<file path="src/rtl/tlc_phase_scheduler.sv">
// tlc_phase_scheduler: round-robin green-phase scheduler for a four-approach
// intersection (N/S/E/W). Each phase runs GREEN -> YELLOW -> ALLRED on an
// 8-bit down-counter, and all outputs are registered.
// Optional feature macro: TLC_PED_EN adds a pedestrian all-red WALK phase.
// Without it, ped_btn is ignored and walk is tied low.
module tlc_phase_scheduler #(
    parameter int GREEN_CYC  = 8,
    parameter int YELLOW_CYC = 2,
    parameter int ALLRED_CYC = 1,
    parameter int WALK_CYC   = 4
) (
    input  logic       clk,
    input  logic       rst,
    input  logic [3:0] req,
    input  logic       ped_btn,
    output logic [2:0] n_lights,
    output logic [2:0] s_lights,
    output logic [2:0] e_lights,
    output logic [2:0] w_lights,
    output logic [1:0] active_dir,
    output logic       walk,
    output logic       busy
);

    localparam logic [7:0] GREEN_LD  = 8'(GREEN_CYC - 1);
    localparam logic [7:0] YELLOW_LD = 8'(YELLOW_CYC - 1);
    localparam logic [7:0] ALLRED_LD = 8'(ALLRED_CYC - 1);

`ifdef TLC_PED_EN
    localparam logic [7:0] WALK_LD = 8'(WALK_CYC - 1);

    typedef enum logic [2:0] {
        S_IDLE, S_GREEN, S_YELLOW, S_ALLRED, S_WALK
    } state_t;
`else
    typedef enum logic [2:0] {
        S_IDLE, S_GREEN, S_YELLOW, S_ALLRED
    } state_t;
`endif

    state_t      state_q, state_d;
    logic [7:0]  cnt_q, cnt_d;

    // The round-robin pointer 'last' and active_dir are always equal (both are
    // loaded with the winner on every grant and reset to W), so one register
    // serves as both.
    logic [1:0]  dir_q, dir_d;

    logic [11:0] lamp_q, lamp_d;
    logic        busy_q, busy_d;
    logic        walk_q, walk_d;

    logic        expired;
    logic        any_req;
    logic        competing;
    logic [1:0]  pick;
    logic        ped_pend_w;

    // Round-robin search starting at last+1; walking from farthest to nearest
    // leaves the nearest requester in pick. The current holder (i=4 wraps to
    // last) is considered last, so it wins only as the sole requester.
    function automatic logic [1:0] rr_pick(input logic [1:0] last,
                                           input logic [3:0] r);
        logic [1:0] p;
        logic [1:0] idx;
        p = last;
        for (int i = 4; i >= 1; i--) begin
            idx = last + 2'(i);
            if (r[idx]) begin
                p = idx;
            end
        end
        return p;
    endfunction

    assign expired   = (cnt_q == 8'd0);
    assign any_req   = |req;
    assign pick      = rr_pick(dir_q, req);
    assign competing = (|(req & ~(4'b0001 << dir_q))) | ped_pend_w;

`ifdef TLC_PED_EN
    logic ped_btn_q;
    logic ped_pend_q, ped_pend_d;
    logic enter_walk;

    assign ped_pend_w = ped_pend_q;
    // A new button edge wins over the clear on WALK entry.
    assign ped_pend_d = (ped_btn & ~ped_btn_q) | (ped_pend_q & ~enter_walk);
    assign enter_walk = (state_d == S_WALK) && (state_q != S_WALK);

    // Button edge detector and pending-walk flag.
    always_ff @(posedge clk) begin
        if (rst) begin
            ped_btn_q  <= 1'b0;
            ped_pend_q <= 1'b0;
        end else begin
            ped_btn_q  <= ped_btn;
            ped_pend_q <= ped_pend_d;
        end
    end
`else
    logic unused_ped_btn;
    assign ped_pend_w     = 1'b0;
    assign unused_ped_btn = ped_btn;
`endif

    // Next-state, counter and grant decisions for the phase sequencer.
    always_comb begin
        state_d = state_q;
        dir_d   = dir_q;
        cnt_d   = expired ? 8'd0 : cnt_q - 8'd1;
        case (state_q)
            S_IDLE: begin
`ifdef TLC_PED_EN
                if (ped_pend_q) begin
                    state_d = S_WALK;
                    cnt_d   = WALK_LD;
                end else
`endif
                if (any_req) begin
                    state_d = S_GREEN;
                    dir_d   = pick;
                    cnt_d   = GREEN_LD;
                end
            end
            S_GREEN: begin
                if (expired) begin
                    if (competing) begin
                        state_d = S_YELLOW;
                        cnt_d   = YELLOW_LD;
                    end else begin
                        cnt_d   = GREEN_LD;
                    end
                end
            end
            S_YELLOW: begin
                if (expired) begin
                    state_d = S_ALLRED;
                    cnt_d   = ALLRED_LD;
                end
            end
            S_ALLRED: begin
                if (expired) begin
`ifdef TLC_PED_EN
                    if (ped_pend_q) begin
                        state_d = S_WALK;
                        cnt_d   = WALK_LD;
                    end else
`endif
                    if (any_req) begin
                        state_d = S_GREEN;
                        dir_d   = pick;
                        cnt_d   = GREEN_LD;
                    end else begin
                        state_d = S_IDLE;
                        cnt_d   = 8'd0;
                    end
                end
            end
`ifdef TLC_PED_EN
            S_WALK: begin
                if (expired) begin
                    if (any_req) begin
                        state_d = S_GREEN;
                        dir_d   = pick;
                        cnt_d   = GREEN_LD;
                    end else begin
                        state_d = S_IDLE;
                        cnt_d   = 8'd0;
                    end
                end
            end
`endif
            default: begin
                state_d = S_IDLE;
                cnt_d   = 8'd0;
            end
        endcase
    end

    // Lamp pattern per approach, derived from the next state so the lamps
    // update on the same edge as the state.
    for (genvar gi = 0; gi < 4; gi++) begin : g_lamp
        assign lamp_d[3*gi +: 3] =
            (dir_d == 2'(gi) && state_d == S_GREEN)  ? 3'b001 :
            (dir_d == 2'(gi) && state_d == S_YELLOW) ? 3'b010 : 3'b100;
    end

    assign busy_d = (state_d != S_IDLE);
`ifdef TLC_PED_EN
    assign walk_d = (state_d == S_WALK);
`else
    assign walk_d = 1'b0;
`endif

    // State, counter and registered outputs.
    always_ff @(posedge clk) begin
        if (rst) begin
            state_q <= S_IDLE;
            cnt_q   <= 8'd0;
            dir_q   <= 2'd3;
            lamp_q  <= {4{3'b100}};
            busy_q  <= 1'b0;
            walk_q  <= 1'b0;
        end else begin
            state_q <= state_d;
            cnt_q   <= cnt_d;
            dir_q   <= dir_d;
            lamp_q  <= lamp_d;
            busy_q  <= busy_d;
            walk_q  <= walk_d;
        end
    end

    assign n_lights   = lamp_q[2:0];
    assign s_lights   = lamp_q[5:3];
    assign e_lights   = lamp_q[8:6];
    assign w_lights   = lamp_q[11:9];
    assign active_dir = dir_q;
    assign busy       = busy_q;
    assign walk       = walk_q;

endmodule
</file>
<file path="config.mk">
export PLATFORM = asap7
export DESIGN_NAME = tlc_phase_scheduler
export DESIGN_NICKNAME = d
export VERILOG_FILES = /design/src/rtl/tlc_phase_scheduler.sv
export SDC_FILE = /design/constraint.sdc
export NUM_CORES = 1
export LEC_CHECK = 0
export BUFFER_PORTS_ARGS = -buffer_cell BUFx2_ASAP7_75t_R
export CAP_MARGIN = 20
export CORE_MARGIN = 1
export CORE_UTILIZATION = 54
export CORNER = TC
export CTS_CLUSTER_DIAMETER = 5
export CTS_CLUSTER_SIZE = 20
export DETAILED_ROUTE_END_ITERATION = 8
export PLACE_DENSITY = 0.78
export SYNTH_ARGS = -nofsm -noshare
export SYNTH_HDL_FRONTEND = slang
export SYNTH_SLANG_ARGS = --single-unit
</file>
<file path="constraint.sdc">
# times in ps, capacitances in fF
create_clock -name clk -period 312 [get_ports clk]
set_input_delay 15.6 -clock clk [delete_from_list [all_inputs] [get_ports clk]]
set_output_delay 15.6 -clock clk [all_outputs]
set_load 5 [all_outputs]
</file>
==> impl_results.md, run 1 <==
- Buf/Inv on CP: 0
- Core area: 32.76 um^2
- Fmax: between 3 and 4 GHz
- Unrepaired setup endpoints after global routing: false
- Simple-gate share of the synthesized area: 0.2706
- Netlist cell types: 31
- Synth cell count leaders: DFFHQNx1, INVx1, NOR2x1, AO21x1, AOI21x1
- Drt total wl: approximately 260 um
- Ys flop type: DFFHQNx1
- GRT Total Usage: 0.05753
- WHS Path Cells: 4
- Area of the mapped netlist: 18.21 um^2
- Postcts setup bufs: 0
- Final std cells w/o fill: 210
- Maximum vdd ir drop: ~8800 uV
- Compound-Gate Fraction of Synth Area: 0.2194
- Largest area contributor in the synthesized netlist: DFFHQNx1
- Port Buf Inserts: 20
- Synth area leaders: DFFHQNx1, NOR2x1, AOI21x1
- Worst EP required: ~350 ps
- Rows: 21
- CP top delay family: simple AND/OR/NAND/NOR gates
- Min Tclk post-route: 291.0 ps
- Lkg Pwr: 18.00 nW
- Fillers: 175
- Die height: 7.807 um
- Final Hold Viols: 0
- Die area: 60.95 um^2
- Avg Vias per Cell: 5.533
- Die W: 7.807 um
- Worst-Margin Slew: 74.33 ps
- Post-synth ARST share: 0
- Setup TNS Final: 0 ps
- Num ports: 23
- Clock Latency Late Sink: 51 ps
- Initial core utilization: 0.5558
- WL/cell: 1.243 um
- Avg Inst Size Synth: 0.1273 um^2
- Final Skew: 4.868 ps
- Detailed-route DRC error count: 0
- Pre-antenna DRT Iters: 3
- Sequential area share after synthesis: 0.4003
- Synth warnings: 1
- Synth-to-layout area growth: 18.10%
- Clk sinks: 25
- Final slew viol count: 0
- Setup CP Type: flip-flop to flip-flop
- Adder-Cell Fraction of Synth Area: 0
- Synth Register Bits: 25
- Critical Path Source Type: flip-flop
- Slowest library cell on the worst path: DFFHQNx1
- Outcome: completed
- Fraction of layout cells with a size suffix above 1: 0.3750
- Largest family of logic cells by synthesized area: simple AND/OR/NAND/NOR gates
- Crit path depth: 5
- Critical Path AT: 331 ps
- TritonCTS clock tree: built
- DPL Wire Length: slightly above 200 um
- Number of global-route vias before repair: 1103
- Final period utilization: 0.9328
- Number of buffers created by CTS: 3
- Hold Path Class: input port to flip-flop
- CP cell instances: AND4x1, AND5x2, OR3x1, AO21x1, AO21x2
- Placed instance count: 203
- First-pass GRT wire length: around 450 um
- Final RePlAce weighted congestion: 0.4887
- Rel. slew slack: 0.7677
- Crit. End Element: flip-flop
- Cell with the most instances after synthesis: DFFHQNx1
- Final setup fails: 0
- Post-synthesis xor/xnor area fraction: 0.01761
- Flop-to-flop setup slack: 21 ps
- # Max-Cap Violations: 0
- Final Util: 0.6564
- Cell Pwr Density: ~15000 nW/um^2
- Total Power: 0.0003299 W
- Post-Syn Nets: 150
- Synth Instances: 143
- Vias: 1162
- Crit-path max FO: 8
- Largest net degree at the start of global routing: 16
- Number of inserted diodes: 0
- Area share of the largest cell type after synthesis: 0.4003
- Clock transition at path regs: 43 ps
- Clock root buffer: BUFx2
- Starting DRC count in detailed routing: 5
- Final #Nets: 176
- Worst-case reg-to-reg path depth: 5
- GR Overflow Total: 0
- Detail Route Antenna Nets: 0
- CP max stage delay: 71 ps
- Max Buffers Root-to-Sink: 2
- H-tree depth: 1
[worst register-to-register path: stages, from the launching register on]
cell and delay [ps]:
DFFHQNx1 71, AND4x1 54, AND5x2 53, OR3x1 21, AO21x1 46, AO21x2 36
[placed cells by master (no fill, tap or decap)]
cell      count
NOR2x1       14
OA31x2        1
OA21x2        7
OAI21x1       1
AND5x2        1
OR5x1         2
TIELOx1       1
AND3x1        5
DFFHQNx1     25
OR2x2         6
INVx2         1
AO21x2        4
AOI21x1       9
BUFx24        1
AO31x2        1
BUFx3         5
AND2x2        7
BUFx2        26
NAND3x1       1
INVx1        20
OR2x6         1
OR4x1         1
AO22x1        2
AO21x1       10
OR3x1         5
AO32x1        1
AND4x1        2
XNOR2x2       2
NAND2x1       6
[final timing paths]
kind | start | to
setup reg to reg | cnt_q[1] | lamp_q[5]
hold / removal | rst | state_q[0]
setup / recovery | cnt_q[1] | lamp_q[5]
hold reg to reg | cnt_q[7] | cnt_q[7]
[final cells by class]
class,count,area [um^2],area share
tap,42,1.225,0.05695
inverter,21,0.9331,0.04339
timing repair buffer,28,2.114,0.09831
multi-input combinational,89,9.244,0.4298
sequential,25,7.290,0.3390
tie,1,0.04374,0.002034
clock buffer,4,0.6561,0.03051
[per-layer routing]
metal	up-vias	global-route usage	wire length, um
M1	516	-	-
M2	594	0.1254	102
M3	41	0.1146	128
M4	11	0.01875	20
M5	0	0.02378	10
M6	0	0	0
M7	-	0	0
[state kept, by name, summed over array words and instances (netlist names)]
signal      count
lamp_q         12
busy            1
cnt_q           8
state_q         2
active_dir      2
[repair_timing]
item | in CTS | in global routing
hold buffers | 3 | 0
gates resized for setup | 0 | 0
hold endpoints to repair | 7 | 0
[logic make-up (layout without fill, tap and decap cells)]
| kind of cell | count (synthesis) | after routing |
|---|---|---|
| AND/OR/NAND/NOR | 51 | 51 |
| AO/OA/AOI/OAI | 36 | 36 |
| buffers and inverters | 28 | 53 |
| flip-flops | 25 | 25 |
| XOR/XNOR | 2 | 2 |
| other | 1 | 1 |
[power by group]
group / switching (W) / internal, W / total (W)
registers: 0.00000977 / 0.000118 / 0.000128
clock network: 0.0000294 / 0.0000417 / 0.0000711
logic: 0.0000732 / 0.0000580 / 0.000131
[metrics by stage]
stage	instance area [um^2]	hold slack, ps	setup slack (ps)
after global placement	20.63	46.24	26.29
after CTS	21.51	12.19	19.70
after global routing	21.51	12.90	12.72
after floorplan	18.21	36.82	36.43
after detailed placement	20.63	47.02	23.91
final	21.51	13.31	20.96
Power figures use the tool's default switching activity.
==> run 2, diff against run 1 <==
- ABC_AREA: not set -> 1
- PLACE_DENSITY: 0.78 -> 0.77
==> run 2 against run 1 <==
Critical endpoint is now lamp_q[9]. Synthesized area up 21%. Clock power down 44%. Final cell count up 30%. Register-to-register slack worse by 16 ps.
==> impl_results.md, run 2 <==
- Num ports: 23 (unchanged)
- Largest net degree at the start of global routing: 14 (was 16)
- Synth-to-layout area growth: 24.59% (was 18.10%)
- Initial core utilization: 0.5607 (was 0.5558)
- Cell with the most instances after synthesis: INVx1 (was DFFHQNx1)
- WL/cell: 1.226 um (was 1.243 um)
- Final slew viol count: 0 (unchanged)
- # Max-Cap Violations: 0 (unchanged)
- Setup TNS Final: 0 ps (unchanged)
- Post-synth ARST share: 0 (unchanged)
- Largest area contributor in the synthesized netlist: DFFHQNx1 (unchanged)
- Avg Inst Size Synth: 0.1229 um^2 (was 0.1273 um^2)
- Avg Vias per Cell: 5.412 (was 5.533)
- Unrepaired setup endpoints after global routing: true (was false)
- Placed instance count: 252 (was 203)
- GRT Max-Usage Layer: M3 (was M2)
- Outcome: completed (unchanged)
- DPL Wire Length: 273.4 um (was 207.2 um)
- Clock root buffer: BUFx2 (unchanged)
- Starting DRC count in detailed routing: 13 (was 5)
- Maximum vdd ir drop: 5059 uV (was 8776 uV)
- Post-Syn Nets: 186 (was 150)
- M2 usage: 0.1287 (was 0.1254)
- Area of the mapped netlist: 22.00 um^2 (was 18.21 um^2)
- Total Power: 0.0005107 W (was 0.0003299 W)
- Final RePlAce weighted congestion: 0.4827 (was 0.4887)
- Synth cell count leaders: INVx1, DFFHQNx1, AOI21x1, NOR2x1, OAI21x1 (was DFFHQNx1, INVx1, NOR2x1, AO21x1, AOI21x1)
- Number of global-route vias before repair: 1446 (was 1103)
- Core area: 39.23 um^2 (was 32.76 um^2)
- Top Registers: lamp_q x12, cnt_q x8 (unchanged)
- Final std cells w/o fill: 274 (was 210)
- Critical Path AT: 346 ps (was 331 ps)
- Synth Instances: 179 (was 143)
- Max Buffers Root-to-Sink: 2 (unchanged)
- Die height: 8.383 um (was 7.807 um)
- Crit-path max FO: 12 (was 8)
- Final setup fails: 0 (unchanged)
- Detailed-route DRC error count: 0 (unchanged)
- Synth warnings: 1 (unchanged)
- Worst-Margin Slew: 61.26 ps (was 74.33 ps)
- Final Skew: 4.620 ps (was 4.868 ps)
- Leading cell type in the layout, fill and taps excluded: INVx1 (was BUFx2)
- Synth area leaders: DFFHQNx1, AOI21x1, OAI21x1 (was DFFHQNx1, NOR2x1, AOI21x1)
- TritonCTS clock tree: built (unchanged)
- Drt total wl: 336 um (was 261 um)
- Detail Route Antenna Nets: 0 (unchanged)
- Clock Latency Late Sink: 49 ps (was 51 ps)
- Final #Nets: 236 (was 176)
- Critical Path Source Type: flip-flop (unchanged)
- Cell Pwr Density: 18630 nW/um^2 (was 15340 nW/um^2)
- Fmax: 3.257 GHz (was 3.436 GHz)
- Final period utilization: 0.9840 (was 0.9328)
- Area share of the largest cell type after synthesis: 0.3313 (was 0.4003)
- Die area: 70.27 um^2 (was 60.95 um^2)
- Sequential area share after synthesis: 0.3313 (was 0.4003)
- Rows: 23 (was 21)
- Vias: 1483 (was 1162)
- Worst EP required: 351 ps (was 352 ps)
- Lkg Pwr: 22.72 nW (was 18.00 nW)
- Ys flop type: DFFHQNx1 (unchanged)
- Fraction of layout cells with a size suffix above 1: 0.3816 (was 0.3750)
- Largest register FFs: 12 (unchanged)
- Crit. End Element: flip-flop (unchanged)
- H-tree depth: 1 (unchanged)
- Commonest non-fill, non-tap cells in the layout: INVx1, BUFx2, DFFHQNx1, BUFx3 (was BUFx2, DFFHQNx1, INVx1, NOR2x1, AO21x1)
- Final Hold Viols: 0 (unchanged)
- Clk sinks: 25 (unchanged)
- GRT Total Usage: 0.06310 (was 0.05753)
- First-pass GRT wire length: 573 um (was 448 um)
- Largest register by flop count: lamp_q (unchanged)
- Synth Register Bits: 25 (unchanged)
- Netlist cell types: 27 (was 31)
- M3 Track Usage GR: 0.1389 (was 0.1146)
- Setup CP Type: flip-flop to flip-flop (unchanged)
- Rel. slew slack: 0.8086 (was 0.7677)
- Min Hold Slack: 8.216 ps (was 13.31 ps)
- Fillers: 216 (was 175)
- GR Overflow Total: 0 (unchanged)
- Min Tclk post-route: 307.0 ps (was 291.0 ps)
- Number of inserted diodes: 0 (unchanged)
- Clock transition at path regs: 40 ps (was 43 ps)
- Number of buffers created by CTS: 3 (unchanged)
- Pre-antenna DRT Iters: 2 (was 3)
- Hold Path Class: input port to flip-flop (unchanged)
- M4 Track Usage GR: 0.02101 (was 0.01875)
- Port Buf Inserts: 20 (unchanged)
- Die W: 8.383 um (was 7.807 um)
## run 2: timing repair
| item | in CTS | in global routing |
|---|---|---|
| hold buffers | 2 | 0 |
| pin swaps | 1 | 10 |
| gates cloned | 0 | 0 |
| endpoints found under the setup margin | 8 | 12 |
| endpoints found under the hold margin | 3 | 0 |
| resized for setup | 0 | 2 |
| setup buffers | 3 | 13 |
## run 2: final timing paths
kind	startpoint	end	slack [ps]	depth (start not counted)
min reg2reg	cnt_q[6]	cnt_q[7]	76	2
max	active_dir[0]	lamp_q[9]	5	10
max reg2reg	active_dir[0]	lamp_q[9]	5	10
min	rst	cnt_q[0]	8	4
## run 2: routing by layer
layer  routed length [um]  vias to the layer above
M1                      -                      647
M2                    117                      765
M3                    184                       59
M4                     28                       12
M5                      5                        0
M6                      0                        0
M7                      0                        -
## run 2: final cells by class
cell class	count	area (um^2)	area share
clock buffers	4	0.2916	0.01064
flip-flops and latches	25	7.290	0.2660
multi-input cells	110	12.60	0.4596
inverters	40	1.852	0.06755
well taps	46	1.341	0.04894
tie cells	1	0.04374	0.001596
repair buffers	48	3.995	0.1457
## run 2: kinds of logic after synthesis
| kind of cell | share of synthesized area |
|---|---|
| AOI/OAI and AO/OA | 0.2260 |
| and+or+nand+nor | 0.2969 |
| xor gates and xnor gates | 0.04374 |
| DFF | 0.3313 |
| buffers and inverters | 0.1001 |
| other | 0.001988 |
## run 2: worst max-delay path: stages, from the launching register on
cell	delay (ps)
DFFHQNx1	61
BUFx6f	27
XOR2x2	43
OAI21x1	14
NAND2x1	16
AOI21x1	11
XOR2x2	33
AOI21x1	26
INVx2	16
AOI21x1	21
AND2x2	26
## run 2: metrics by stage
step           instance area, um^2  utilization  worst slack (ps)
5_1_grt                      27.41       0.6986            -8.524
3_3_place_gp                 25.43       0.6481             6.217
3_5_place_dp                 25.43       0.6481           -0.9763
6_report                     27.41       0.6986             4.997
4_1_cts                      26.13       0.6659             2.324
2_1_floorplan                22.00            -            -2.750
## run 2: power by group
part | switching [W] | total (W) | internal [W] | leakage [nW]
Sequential | 0.0000101 | 0.000141 | 0.000131 | 5.55
Clock | 0.0000270 | 0.0000401 | 0.0000131 | 0.273
Combinational | 0.000196 | 0.000329 | 0.000133 | 16.9
Total | 0.000233 | 0.000511 | 0.000277 | 22.7
==> run 3, diff against run 2 <==
- CORE_UTILIZATION: 54 -> 40
- CTS_BUF_LIST: not set -> BUFx2_ASAP7_75t_R BUFx4_ASAP7_75t_R BUFx8_ASAP7_75t_R
- PLACE_DENSITY: 0.77 -> not set
==> run 3 against run 2 <==
Cell area down 3.2%. Die area rose by 26%. Utilization fell by 20 points. Maximum frequency fell by 0.40%. Via count is 4.0% lower. Wire length increased by 0.89%. Global-route usage shrank 1.1 points. First-iteration DRC count rose by 85%. Non-clock buffer count shrank 11. Final cell count fell by 1.1%. Largest cell class unchanged. Largest power group unchanged.
==> impl_results.md, run 3 (synthesized netlist as in run 2, its figures left out) <==
- Outcome: completed (unchanged)
- Clock Latency Late Sink: 50 ps (was 49 ps)
- First-pass GRT wire length: 592 um (was 573 um)
- Port Buf Inserts: 20 (unchanged)
- Slowest library cell on the worst path: DFFHQNx1 (unchanged)
- Drt total wl: 339 um (was 336 um)
- Crit. End Element: flip-flop (unchanged)
- Lkg Pwr: 21.18 nW (was 22.72 nW)
- Vias: 1424 (was 1483)
- Max Buffers Root-to-Sink: 2 (unchanged)
- Fmax: 3.244 GHz (was 3.257 GHz)
- Clk sinks: 25 (unchanged)
- WL/cell: 1.251 um (was 1.226 um)
- Number of buffers created by CTS: 3 (unchanged)
- Final std cells w/o fill: 271 (was 274)
- Hold Path Class: input port to flip-flop (unchanged)
- Final Skew: 5.219 ps (was 4.620 ps)
- Largest register by flop count: lamp_q (unchanged)
- Clock transition at path regs: 42 ps (was 40 ps)
- Num ports: 23 (unchanged)
- Detailed-route DRC error count: 0 (unchanged)
- Number of global-route vias before repair: 1417 (was 1446)
- Rel. slew slack: 0.7996 (was 0.8086)
- Clock root buffer: BUFx2 (unchanged)
- Rows: 27 (was 23)
- Setup TNS Final: 0 ps (unchanged)
- Initial core utilization: 0.4109 (was 0.5607)
- Detail Route Antenna Nets: 0 (unchanged)
- Worst-Margin Slew: 64.13 ps (was 61.26 ps)
- Min Tclk post-route: 308.2 ps (was 307.0 ps)
- Unrepaired setup endpoints after global routing: true (unchanged)
- Leading cell type in the layout, fill and taps excluded: INVx1 (unchanged)
- Critical Path Source Type: flip-flop (unchanged)
- Largest register FFs: 12 (unchanged)
- Top Registers: lamp_q x12, cnt_q x8 (unchanged)
- Setup CP Type: flip-flop to flip-flop (unchanged)
- Maximum vdd ir drop: 4204 uV (was 5059 uV)
- CP cell instances: NAND2x2, NOR2x2, NAND3x2, NOR2x2, NAND2x2, NOR2x1, OA21x2, NAND2x2, NOR2x2, OAI21x1 (was BUFx6f, XOR2x2, OAI21x1, NAND2x1, AOI21x1, XOR2x2, AOI21x1, INVx2, AOI21x1, AND2x2)
- Final setup fails: 0 (unchanged)
- Min Hold Slack: 7.638 ps (was 8.216 ps)
- DP Worst Slack: -1.791 ps (was -0.9763 ps)
- Commonest non-fill, non-tap cells in the layout: INVx1, BUFx2, DFFHQNx1, NOR2x1, AOI21x1 (was INVx1, BUFx2, DFFHQNx1, BUFx3)
- Area of the multi-input gates: 12.47 um^2 (was 12.60 um^2)
- Placed instance count: 259 (was 252)
- Fraction of layout cells with a size suffix above 1: 0.3410 (was 0.3816)
- Number of inserted diodes: 0 (unchanged)
- Core area: 53.54 um^2 (was 39.23 um^2)
- H-tree depth: 1 (unchanged)
- Setup ws final: 3.758 ps (was 4.997 ps)
- Synth-to-layout area growth: 20.61% (was 24.59%)
- GRT Total Usage: 0.05171 (was 0.06310)
- Final #Nets: 225 (was 236)
- Worst EP required: 347 ps (was 351 ps)
- Final Util: 0.4956 (was 0.6986)
- Die height: 9.416 um (was 8.383 um)
- Final Hold Viols: 0 (unchanged)
- Register area: 7.290 um^2 (unchanged)
- Final RePlAce weighted congestion: 0.4895 (was 0.4827)
- Critical Path AT: 343 ps (was 346 ps)
- Final slew viol count: 0 (unchanged)
- Die area: 88.66 um^2 (was 70.27 um^2)
- Die W: 9.416 um (was 8.383 um)
- Final period utilization: 0.9880 (was 0.9840)
- Fillers: 286 (was 216)
- Avg Vias per Cell: 5.255 (was 5.412)
- # Max-Cap Violations: 0 (unchanged)
- Crit-path max FO: 7 (was 12)
- CP max stage delay: 70 ps (was 61 ps)
- Cell Pwr Density: 18430 nW/um^2 (was 18630 nW/um^2)
- DPL Wire Length: 291.2 um (was 273.4 um)
- Largest net degree at the start of global routing: 14 (unchanged)
- Pre-antenna DRT Iters: 2 (unchanged)
- GR Overflow Total: 0 (unchanged)
- TritonCTS clock tree: built (unchanged)
- CTS resizes: 0 (unchanged)
- Starting DRC count in detailed routing: 24 (was 13)
[run 3: changes by cell type in the layout (fill, tap and decap cells not counted), sizes merged]
cell	previous run	this run
BUF	52	41
[run 3: worst max-delay path, delay by kind of cell, from the launching register on]
family,cells,cell delay [ps]
AOI/OAI and AO/OA,2,52
DFF,1,70
and+or+nand+nor,8,167
[run 3: worst paths after layout]
kind,startpoint,cells after the start,endpoint,slack [ps]
max,cnt_q[1],10,lamp_q[8],4
max reg2reg,cnt_q[1],10,lamp_q[8],4
min,rst,4,cnt_q[2],8
min reg2reg,cnt_q[5],2,cnt_q[5],82
[run 3: what timing repair did]
action                                  4_1_cts  5_1_grt
setup buffers                                 2        4
hold endpoints to repair                      3        0
hold buffers                                  2        0
pin swaps                                     2       14
endpoints found under the setup margin        7       12
[run 3: through the flow]
stage           power, W  cell area [um^2]
3_3_place_gp   0.0004441             25.57
3_5_place_dp   0.0004493             25.57
4_1_cts        0.0004882             26.19
5_1_grt        0.0005092             26.54
2_1_floorplan  0.0003979             22.00
6_report       0.0004892             26.54
[run 3: layout make-up]
type | instances | share of cell area
inverter | 40 | 0.06923
multi-input combinational | 110 | 0.4698
tie | 1 | 0.001648
timing repair buffer | 37 | 0.1143
tap | 54 | 0.05934
clock buffer | 4 | 0.01099
sequential | 25 | 0.2747
[run 3: metal layers]
metal,part of all wire,vias up,routed length (um),track usage
M5,0.032,0,11,0.02288
M1,-,626,-,-
M6,0,0,0,0
M4,0.068,12,23,0.01537
M2,0.37,740,124,0.1002
M7,0,-,0,0
M3,0.53,46,179,0.1109
[run 3: where the power goes]
part            total, W  internal (W)  leakage, nW  switching [W]
sequential      0.000142      0.000131         5.55      0.0000104
clock          0.0000406     0.0000131        0.273      0.0000275
combinational   0.000307      0.000117         15.4       0.000190
